### src/rtl/restoring_divider_16.sv
// restoring_divider_16
// Multi-cycle radix-2 restoring divider with per-operand signed/unsigned
// selection. One quotient bit is resolved per ITER cycle. Results follow
// truncating division: the remainder carries the sign of the dividend.
// Divide-by-zero keeps the normal latency and returns all-ones / dividend.
module restoring_divider_16 #(
  parameter int WIDTH = 16
) (
  input  logic             clk,
  input  logic             rst_n,
  input  logic             start,
  input  logic [WIDTH-1:0] dividend,
  input  logic [WIDTH-1:0] divisor,
  input  logic [1:0]       sign_mode,
  output logic [WIDTH-1:0] quotient,
  output logic [WIDTH-1:0] remainder,
  output logic             done,
  output logic             busy,
  output logic             div_by_zero
);

  typedef enum logic [1:0] {
    IDLE = 2'd0,
    LOAD = 2'd1,
    ITER = 2'd2,
    FIX  = 2'd3
  } state_t;

  localparam logic [4:0]       LAST_ITER = 5'(WIDTH - 1);
  localparam logic [WIDTH-1:0] ONE       = WIDTH'(1);

  // Two's-complement negate when neg is set, otherwise pass through.
  // Negating the most negative value wraps to itself, which is exactly the
  // truncated result wanted for the 0x8000 / -1 overflow case.
  function automatic logic [WIDTH-1:0] f_cond_negate(
    input logic [WIDTH-1:0] v,
    input logic             neg
  );
    f_cond_negate = neg ? (~v + ONE) : v;
  endfunction

  state_t             r_state;
  logic [WIDTH-1:0]   r_dividend;
  logic [WIDTH-1:0]   r_divisor;
  logic [1:0]         r_mode;
  logic [WIDTH-1:0]   r_mag_b;
  logic [WIDTH-1:0]   r_qshift;   // |a| shifts out of the top, quotient bits shift in
  logic [WIDTH-1:0]   r_prem;     // partial remainder (always < |b|)
  logic               r_neg_q;
  logic               r_neg_r;
  logic               r_zero;
  logic [4:0]         r_cnt;
  logic [WIDTH-1:0]   r_quotient;
  logic [WIDTH-1:0]   r_remainder;
  logic               r_done;
  logic               r_dbz;

  logic               w_sa;
  logic               w_sb;
  logic [WIDTH:0]     w_shift;
  logic [WIDTH:0]     w_trial;
  logic               w_take;

  // Effective sign bits of the captured operands under the captured mode.
  always_comb begin
    w_sa = r_mode[1] & r_dividend[WIDTH-1];
    w_sb = r_mode[0] & r_divisor[WIDTH-1];
  end

  // One restoring step: shift next dividend bit into the WIDTH+1-bit partial
  // remainder and trial-subtract |b|; a clear MSB means the subtraction fits.
  always_comb begin
    w_shift = {r_prem, r_qshift[WIDTH-1]};
    w_trial = w_shift - {1'b0, r_mag_b};
    w_take  = ~w_trial[WIDTH];
  end

  // Control FSM with datapath registers and registered result outputs.
  always_ff @(posedge clk or negedge rst_n) begin
    if (!rst_n) begin
      r_state     <= IDLE;
      r_dividend  <= '0;
      r_divisor   <= '0;
      r_mode      <= '0;
      r_mag_b     <= '0;
      r_qshift    <= '0;
      r_prem      <= '0;
      r_neg_q     <= 1'b0;
      r_neg_r     <= 1'b0;
      r_zero      <= 1'b0;
      r_cnt       <= '0;
      r_quotient  <= '0;
      r_remainder <= '0;
      r_done      <= 1'b0;
      r_dbz       <= 1'b0;
    end else begin
      r_done <= 1'b0;
      r_dbz  <= 1'b0;
      unique case (r_state)
        IDLE: begin
          if (start) begin
            r_dividend <= dividend;
            r_divisor  <= divisor;
            r_mode     <= sign_mode;
            r_state    <= LOAD;
          end
        end
        LOAD: begin
          r_qshift <= f_cond_negate(r_dividend, w_sa);
          r_mag_b  <= f_cond_negate(r_divisor, w_sb);
          r_prem   <= '0;
          r_neg_q  <= w_sa ^ w_sb;
          r_neg_r  <= w_sa;
          r_zero   <= (r_divisor == '0);
          r_cnt    <= '0;
          r_state  <= ITER;
        end
        ITER: begin
          if (w_take) begin
            r_prem <= w_trial[WIDTH-1:0];
          end else begin
            r_prem <= w_shift[WIDTH-1:0];
          end
          r_qshift <= {r_qshift[WIDTH-2:0], w_take};
          r_cnt    <= r_cnt + 5'd1;
          if (r_cnt == LAST_ITER) begin
            r_state <= FIX;
          end
        end
        FIX: begin
          if (r_zero) begin
            r_quotient  <= '1;
            r_remainder <= r_dividend;
            r_dbz       <= 1'b1;
          end else begin
            r_quotient  <= f_cond_negate(r_qshift, r_neg_q);
            r_remainder <= f_cond_negate(r_prem, r_neg_r);
          end
          r_done  <= 1'b1;
          r_state <= IDLE;
        end
        default: r_state <= IDLE;
      endcase
    end
  end

  assign quotient    = r_quotient;
  assign remainder   = r_remainder;
  assign done        = r_done;
  assign div_by_zero = r_dbz;
  assign busy        = (r_state != IDLE);

endmodule

### config.mk
export PLATFORM = asap7
export DESIGN_NAME = restoring_divider_16
export DESIGN_NICKNAME = d
export VERILOG_FILES = /design/src/rtl/restoring_divider_16.sv
export SDC_FILE = /design/constraint.sdc
export NUM_CORES = 1
export LEC_CHECK = 0
export BUFFER_PORTS_ARGS = -buffer_cell BUFx2_ASAP7_75t_R
export CORE_MARGIN = 2
export CORE_UTILIZATION = 47
export CORNER = BC
export DETAILED_ROUTE_END_ITERATION = 12
export HOLD_SLACK_MARGIN = 12.0
export PLACE_DENSITY = 0.78
export RECOVER_POWER = 100
export SLEW_MARGIN = 5
export SYNTH_ARGS = -nofsm -noshare
export SYNTH_HDL_FRONTEND = slang
export SYNTH_SLANG_ARGS = --single-unit
### constraint.sdc
# times in ps, capacitances in fF
create_clock -name clk -period 280 [get_ports clk]
set_input_delay 28 -clock clk [delete_from_list [all_inputs] [get_ports clk]]
set_output_delay 28 -clock clk [all_outputs]
set_load 3 [all_outputs]
==> impl_metrics.csv, run 1 <==
group,metric,value,unit
grt,track_usage,8.33,%
timing,maxSlewHeadroom,23.3,%
layout,antenna_cells,0,
placed_design,numPortBuffers,71,
power_and_ir_drop,vdd_ir_drop_max,0.0124,V
timing,rsz0062_at_grt,"false",
die,pin_count,72,
critical_path,slowest_stage,"DFFASRHQNx1",
clocking,cts.sinks,126,
critical_path,crit_required,325,ps
layout,area_growth,25.0,%
timing,fmax,3670,MHz
clocking,cts_buffers,17,
routing,final_antenna_net_count,0,
power_and_ir_drop,seqPwrFrac,26.6,%
timing,setup-tns-final,0,ps
clocking,cts_root_buf,"BUFx4",
grt,grt_pass1_vias,8202,
yosys,synth_area_per_cell,0.144,um^2
critical_path,cp-end-kind,"flip-flop",
routing,wl,2710,um
critical_path,cp_common_cell,"AND3x2",
die,start_util,48.4,%
clocking,clk_path_buf_depth,2,
die,fp.dieW,19.8,um
critical_path,crit_end,"remainder[15]",
routing,wire_per_inst,2.10,um
critical_path,rrSetupSlack,7,ps
timing,setup_viol,0,
critical_path,critPathTopFamily,"simple AND/OR/NAND/NOR gates",
yosys,synthFlopType,"DFFASRHQNx1",
clocking,cts_tree,"built",
power_and_ir_drop,leakage,77.0,nW
hold_path,hold_class,"input pin to flip-flop",
yosys,synth_top_area_share,40.9,%
die,core_area,241,um^2
hold_path,min_from,"dividend[7]",
critical_path,reg2reg_depth,8,
timing,fin_crit,273,ps
yosys,syn_inst,813,
clocking,clk-insertion-delay-late,63,ps
layout,final_util,60.5,%
routing,vias,9241,
power_and_ir_drop,switching_share,39.2,%
timing,hold_ws,13.7,ps
grt,grt_max_degree,62,
routing,drt-pass1-iter-count,4,
critical_path,cp.arrival,318,ps
yosys,synth_top_area_cell,"DFFASRHQNx1",
critical_path,crit_buf_inv,0,
grt,grt_pass1_wl,4260,um
power_and_ir_drop,fin_total_pwr,0.00572,W
layout,fin_nets,1203,
critical_path,path_cells,"AND5x2, AND4x1, AND3x2, AND3x2, AND3x1, AO21x1, XNOR2x1, AO21x2",
routing,drt_iter0_markers,296,
critical_path,crit_type,"flip-flop to flip-flop",
yosys,synth_area,117,um^2
grt,overflow,0,
run,cap_violations,0,
timing,skew,5.28,ps
hold_path,holdPathStages,5,
critical_path,critPathMaxStageDelay,63,ps
timing,fin_crit_sh,97.3,%
die,rows,57,
yosys,ys_types,43,
yosys,synth_area_leaders,"DFFASRHQNx1, AO21x1, XNOR2x2",
placed_design,place.gp.congestion,0.578,
power_and_ir_drop,p_sw,0.00224,W
yosys,yosysWarnings,1,
yosys,synthTopCellsByCount,"DFFASRHQNx1, AO21x1, INVx1, XNOR2x2, NOR2x1",
yosys,synth.most_common_cell,"DFFASRHQNx1",
timing,finalHoldViolCount,0,
critical_path,cp_max_fo,7,
power_and_ir_drop,clock_power_share,13.3,%
die,die_height,19.8,um
critical_path,startpoint,"r_prem[3]",
clocking,cts.reportedPaths.clkPinSlew,12,ps
power_and_ir_drop,p_per_area,39200,nW/um^2
critical_path,worst_setup_path_start_kind,"flip-flop",
yosys,yosysSeqAreaShare,40.9,%
routing,via_per_inst,7.16,
timing,slew_viol_final,0,
critical_path,regToRegStartpoint,"r_prem[3]",
clocking,cts-htree-levels,4,
timing,tightestPinTransition,245,ps
outcome,status,"completed",
critical_path,worstReg2RegEnd,"remainder[15]",
routing,drc_errors,0,
die,die_area,390,um^2
power_and_ir_drop,p_comb_share,60.1,%
critical_path,path_depth,8,
placed_design,dpl.hpwl,1880,um
layout,drive_gt1_share,39.3,%
yosys,ys_seq_elements,126,
yosys,postSynth.asyncResetShare,100,%
power_and_ir_drop,p_int,0.00348,W
==> state kept, by name (all words and copies together) (netlist names) <==
register,count
quotient,16
r_dividend,16
r_divisor,16
r_mag_b,16
r_prem,16
r_qshift,16
remainder,16
r_cnt,5
r_mode,2
r_state,2
div_by_zero,1
done,1
r_neg_q,1
r_neg_r,1
r_zero,1
==> cell type report <==
cell class,count,area (um^2)
fill,1166,95.1
clock inverter,9,1.06
tap,114,3.32
timing repair buffer,253,19.1
multi-input combinational,554,61.0
tie,126,5.51
clock buffer,21,4.30
sequential,126,47.8
inverter,87,3.83
==> through the flow <==
stage / instance area, um^2 / instances / worst slack (ps)
after CTS: 146 / 1286 / 3.19
after detailed placement: 131 / 1126 / 8.15
after floorplan: 122 / 938 / 4.04
after global routing: 146 / 1290 / 1.37
after global placement: 131 / 1126 / 11.6
final: 146 / 1290 / 7.48
==> worst min path at each step <==
stage,endpoint,slack (ps)
finish,r_dividend[7],14
global route,r_dividend[8],12
CTS,r_divisor[0],12
detailed placement,quotient[11],39
global placement,quotient[11],38
floorplan,div_by_zero,11
==> repair_timing <==
| item | CTS | global route |
|---|---|---|
| resized for setup | 0 | 1 |
| hold endpoints to repair | 160 | 3 |
| hold buffers | 130 | 3 |
| setup endpoints to repair | 0 | 10 |
| setup buffers | 0 | 0 |
==> power by group through the flow <==
stage               Clock [W]  Combinational, W  Sequential, W
floorplan                   0           0.00286        0.00147
global placement            0           0.00323        0.00153
detailed placement          0           0.00325        0.00153
CTS                  0.000763           0.00340        0.00152
global route         0.000788           0.00356        0.00154
finish               0.000763           0.00344        0.00152
==> kinds of logic after synthesis <==
| group | count (synthesis) | share of synthesized area, % |
|---|---|---|
| compound gates | 255 | 23.6 |
| fa+ha+maj | 5 | 0.625 |
| flops | 126 | 40.9 |
| simple gates | 209 | 16.5 |
| buf+inv | 133 | 6.69 |
| other cells | 1 | 0.0375 |
| xor+xnor | 84 | 11.6 |
==> worst min-delay path, stage by stage <==
cell    delay [ps]
BUFx2           10
BUFx2           12
BUFx2           12
AO21x1          14
BUFx2           12
==> routing by layer <==
metal  routed length [um]  track usage (%)  vias up
M7                      0                0        -
M6                      0                0        0
M5                     56             1.80        0
M4                    403             2.41       68
M3                   1300             16.5      783
M2                    956             20.0     5035
M1                      -                -     3355
==> cells in the final DEF (no fill, tap or decap), types with 2 or more instances in the layout <==
| cell type | synthesis | routed |
|---|---|---|
| AND2x2 | 35 | 36 |
| AND2x4 | 3 | 2 |
| AND3x1 | 36 | 35 |
| AND3x2 | 2 | 3 |
| AND4x1 | 8 | 8 |
| AND5x1 | 2 | 3 |
| AO21x1 | 119 | 119 |
| AO221x1 | 12 | 12 |
| AO222x2 | 3 | 3 |
| AO22x1 | 17 | 17 |
| AO32x1 | 15 | 15 |
| AOI21x1 | 13 | 13 |
| AOI22x1 | 15 | 15 |
| BUFx10 | 0 | 16 |
| BUFx12 | 0 | 4 |
| BUFx2 | 38 | 214 |
| BUFx3 | 1 | 38 |
| DFFASRHQNx1 | 126 | 126 |
| INVx1 | 85 | 85 |
| INVx2 | 2 | 2 |
| INVx4 | 0 | 3 |
| INVx5 | 0 | 4 |
| MAJx2 | 4 | 4 |
| NAND2x1 | 18 | 18 |
| NOR2x1 | 57 | 57 |
| OA211x2 | 16 | 16 |
| OA21x2 | 14 | 14 |
| OAI21x1 | 22 | 22 |
| OAI22x1 | 7 | 7 |
| OR2x2 | 17 | 17 |
| OR3x1 | 24 | 24 |
| OR4x1 | 2 | 2 |
| TIEHIx1 | 1 | 126 |
| XNOR2x1 | 7 | 7 |
| XNOR2x2 | 61 | 61 |
| XOR2x2 | 15 | 15 |
(Power assumes the default switching activity.)
==> inputs of run 2 (changes only) <==
- CORE_ASPECT_RATIO: unset -> 1.2
- CORE_MARGIN: 2 -> 0.75
==> run 2 against run 1 <==
Compared with the run above:
- utilization is 0.71 points lower
- sequential power hardly changed
- flip-flop and latch count stayed put
- clock power is 5.6% lower
- non-clock buffer count is 2 lower
- largest cell class unchanged
- register-to-register slack better by 2 ps
- fmax is 0.57% higher
- critical path depth is 2 higher
- clock-buffer cell count is 3 lower
==> impl_metrics.csv, run 2 (synthesis results as in run 1) <==
group,metric,value,unit
grt,grt_max_degree,49,
routing,wl_m2,858,um
critical_path,cp.arrival,327,ps
clocking,cts_tree,"built",
timing,fin_crit_sh,96.8,%
die,die_area,298,um^2
timing,maxSlewHeadroom,46.5,%
layout,final_cell_count_no_fill,1302,
routing,wire_per_inst,1.83,um
power_and_ir_drop,p_per_area,38600,nW/um^2
routing,wl,2390,um
die,start_util,47.8,%
placed_design,place.gp.congestion,0.640,
grt,grt_pass1_vias,7994,
clocking,postCtsSetupBuffers,0,
timing,fmax,3690,MHz
routing,top_layer,"M5",
timing,fin_crit,271,ps
routing,wl_m4,235,um
clocking,clk_path_buf_depth,2,
timing,setup_ws,9.03,ps
critical_path,crit_required,336,ps
die,core_area,244,um^2
timing,hold_ws,13.7,ps
clocking,cts.sinks,126,
timing,slew_viol_final,0,
layout,drive_gt1_share,39.1,%
power_and_ir_drop,leakage,76.5,nW
outcome,status,"completed",
clocking,cts_root_buf,"BUFx4",
critical_path,crit_type,"flip-flop to flip-flop",
critical_path,worst_setup_path_start_kind,"flip-flop",
layout,final_common_cell,"BUFx2",
die,pin_count,72,
clocking,cts_buffers,17,
timing,skew,4.26,ps
clocking,cts-htree-levels,4,
timing,tightestPinTransition,171,ps
routing,final_antenna_net_count,0,
clocking,clk-insertion-delay-late,63,ps
layout,num-fill-cells,1231,
die,fp.dieW,15.9,um
grt,grt_pass1_wl,3860,um
placed_design,numPortBuffers,71,
hold_path,hold_class,"input pin to flip-flop",
grt,track_usage,10.1,%
placed_design,dp_cells,1138,
grt,overflow,0,
layout,layout_common_cells,"BUFx2, DFFASRHQNx1, TIEHIx1, AO21x1, INVx1",
critical_path,cp-end-kind,"flip-flop",
placed_design,dp_slack,10.2,ps
timing,setup_viol,0,
routing,drc_errors,0,
die,die_height,18.8,um
run,cap_violations,0,
power_and_ir_drop,vdd_ir_drop_max,0.00911,V
die,rows,63,
critical_path,cp_max_fo,10,
routing,via_per_inst,6.61,
timing,rsz0062_at_grt,"false",
timing,setup-tns-final,0,ps
routing,drt_iter0_markers,219,
placed_design,dpl.hpwl,1750,um
routing,drt-pass1-iter-count,4,
clocking,cts.reportedPaths.clkPinSlew,13,ps
routing,vias,8612,
layout,antenna_cells,0,
layout,fin_nets,1201,
layout,area_growth,25.3,%
timing,finalHoldViolCount,0,
routing,dr_wl_m3,1250,um
run 2: cell types whose count changed in the layout (fill, tap and decap cells not counted), sizes merged:
cell,previous run,this run
BUF,274,269
INV,95,99
CKINVDC,1,2
run 2: area by class of cell:
type,count,area (um^2),area share [%]
well taps,126,3.67,2.51
clock inverters,14,1.74,1.19
tie cells,126,5.51,3.77
clock buffers,18,3.60,2.46
repair buffers,251,19.1,13.0
flip-flops and latches,126,47.8,32.7
multi-input cells,554,61.0,41.7
inverters,87,3.83,2.62
run 2: power by group:
| group | internal (W) | switching (W) | leakage [nW] | total [W] |
|---|---|---|---|---|
| Sequential | 0.00112 | 0.000405 | 14.4 | 0.00152 |
| Clock | 0.000395 | 0.000325 | 4.44 | 0.000720 |
| Combinational | 0.00191 | 0.00149 | 57.7 | 0.00340 |
run 2: path summary, 6_finish.rpt:
check,from,end,slack [ps],cells past startpoint
hold reg to reg,quotient[6],quotient[6],38,1
min in group asynchronous,rst_n,r_dividend[13],43,6
max in group asynchronous,rst_n,quotient[2],185,6
hold / removal,sign_mode[1],r_mode[1],14,5
setup reg to reg,r_mag_b[0],r_prem[9],9,10
setup / recovery,r_mag_b[0],r_prem[9],9,10
run 2: critical path, stage by stage, from the launching register on:
cell	delay (ps)
DFFASRHQNx1	44
INVx1	11
AND2x2	18
FAx1	18
MAJx2	27
OA211x2	24
OA21x2	19
OR3x2	35
AND2x6	25
OR3x1	21
AO32x1	21
run 2: repair_timing:
| item | in CTS | in global routing |
|---|---|---|
| endpoints found under the setup margin | 0 | 6 |
| gates resized for setup | 0 | 1 |
| endpoints found under the hold margin | 75 | 4 |
| hold buffers | 127 | 4 |
run 2: layer usage:
layer,up-vias,global-route usage (%)
M6,0,0
M2,4706,23.4
M1,3352,-
M3,504,21.6
M7,-,0
M5,0,2.10
M4,50,2.50
run 2: stage by stage:
| stage | utilization, % | area [um^2] | power [W] |
|---|---|---|---|
| global route | 59.8 | 146 | 0.00582 |
| floorplan | - | 122 | 0.00432 |
| global placement | 53.8 | 132 | 0.00473 |
| CTS | 59.8 | 146 | 0.00561 |
| finish | 59.8 | 146 | 0.00564 |
| detailed placement | 53.8 | 132 | 0.00476 |
==> inputs of run 3 (changes only) <==
- REMOVE_ABC_BUFFERS: unset -> 1
==> run 3 against run 2 <==
Compared with the run above:
- final cell count rose by 0.23%
- clock-buffer cell count rose by 5
- clock skew is 0.49 ps lower
- critical path type unchanged
- register-to-register slack is essentially flat
- via count about the same
- critical path depth is 2 lower
- highest routed layer unchanged
- global-route usage grew 0.097 points
- utilization is 0.11 points higher
- power up 1.0%
- critical endpoint is now r_prem[13]
==> impl_metrics.csv, run 3 (synthesis results as in run 1) <==
group,metric,value,unit
timing,tightestPinTransition,188,ps
critical_path,crit_buf_inv,0,
critical_path,cp.arrival,329,ps
layout,antenna_cells,0,
grt,track_usage,10.2,%
timing,skew,3.77,ps
routing,drt-pass1-iter-count,4,
clocking,clk-insertion-delay-late,63,ps
timing,setup_ws,7.68,ps
layout,final_cell_count_no_fill,1305,
critical_path,critPathMaxStageDelay,61,ps
power_and_ir_drop,fin_total_pwr,0.00570,W
placed_design,dp_slack,6.80,ps
clocking,cts.sinks,126,
die,die_height,18.8,um
die,die_area,298,um^2
critical_path,cp_max_fo,10,
routing,drt_iter0_markers,177,
placed_design,dpl.hpwl,1730,um
die,rows,63,
critical_path,crit_type,"flip-flop to flip-flop",
placed_design,place.gp.congestion,0.582,
die,pin_count,72,
power_and_ir_drop,p_per_area,38900,nW/um^2
critical_path,crit_required,336,ps
critical_path,worst_setup_path_start_kind,"flip-flop",
grt,grt_pass1_wl,3860,um
critical_path,critPathTopFamily,"compound AO/OA/AOI/OAI gates",
timing,maxSlewHeadroom,41.3,%
die,fp.dieW,15.9,um
placed_design,dp_cells,1141,
clocking,cts_tree,"built",
routing,drc_errors,0,
clocking,postCtsSetupBuffers,0,
critical_path,cp-end-kind,"flip-flop",
grt,overflow,0,
clocking,cts_root_buf,"BUFx4",
clocking,clk_path_buf_depth,2,
timing,slew_viol_final,0,
layout,final_util,59.9,%
die,start_util,47.8,%
timing,setup_viol,0,
placed_design,numPortBuffers,71,
timing,fmax,3670,MHz
power_and_ir_drop,leakage,77.2,nW
clocking,cts-htree-levels,4,
layout,final_common_cell,"BUFx2",
layout,fin_nets,1204,
timing,finalHoldViolCount,0,
die,core_area,244,um^2
routing,via_per_inst,6.60,
grt,grt_pass1_vias,8301,
routing,vias,8611,
run,cap_violations,0,
layout,layout_common_cells,"BUFx2, DFFASRHQNx1, TIEHIx1, AO21x1, INVx1",
layout,area_growth,25.5,%
routing,wire_per_inst,1.83,um
routing,wl,2390,um
clocking,cts_buffers,17,
timing,fin_crit,272,ps
critical_path,path_cells,"FAx1, MAJx2, OA211x2, OA21x2, OR3x2, AND2x6, AO32x1, AO21x1",
critical_path,slowest_stage,"DFFASRHQNx1",
clocking,cts.reportedPaths.clkPinSlew,11,ps
timing,rsz0062_at_grt,"false",
outcome,status,"completed",
routing,final_antenna_net_count,0,
power_and_ir_drop,vdd_ir_drop_max,0.0111,V
hold_path,hold_class,"input pin to flip-flop",
layout,drive_gt1_share,39.4,%
timing,fin_crit_sh,97.3,%
grt,grt_max_degree,50,
[run 3: worst min-delay path, stage by stage]
cell and delay (ps):
BUFx2 10, BUFx2 12, BUFx2 12, AO21x1 14, BUFx2 12
[run 3: cell type report]
cell class              instances  area, um^2
fillers                      1208        97.9
multi-input cells             554        61.0
well taps                     126        3.67
inverters                      87        3.85
clock inverters                 9       0.831
tie cells                     126        5.51
flip-flops and latches        126        47.8
clock buffers                  23        4.65
repair buffers                254        19.2
[run 3: stage by stage]
step	hold slack [ps]	instance area (um^2)	setup TNS, ps
final	14.8	146	0
after global routing	12.1	146	0
after CTS	12.1	147	0
after detailed placement	38.5	132	0
after global placement	38.2	132	0
after floorplan	11.1	118	-3324
[run 3: power breakdown]
group	internal, W	switching [W]	total (W)
Clock	0.000485	0.000306	0.000791
Combinational	0.00192	0.00147	0.00339
Sequential	0.00112	0.000406	0.00152
Total	0.00352	0.00218	0.00570
[run 3: per-layer routing]
metal	wire length (um)	vias to the layer above	part of all wire, %	global-route usage (%)
M5	80	0	3.3	3.21
M6	0	0	0	0
M2	797	4685	33	20.9
M3	1310	496	55	23.4
M4	205	74	8.6	2.10
M1	-	3356	-	-
M7	0	-	0	0
[run 3: final timing paths]
kind,cells after the start,slack (ps),from,to
worst max-delay path,8,8,r_prem[0],r_prem[13]
max in group asynchronous,6,180,rst_n,r_mag_b[14]
worst min register to register,1,39,quotient[11],quotient[11]
min in group asynchronous,6,46,rst_n,quotient[12]
worst min-delay path,5,15,divisor[0],r_divisor[0]
worst max register to register,8,8,r_prem[0],r_prem[13]
[run 3: timing repair]
action	4_1_cts	5_1_grt
setup endpoints to repair	0	10
gates resized for setup	0	2
hold buffers	130	1
hold endpoints to repair	84	1
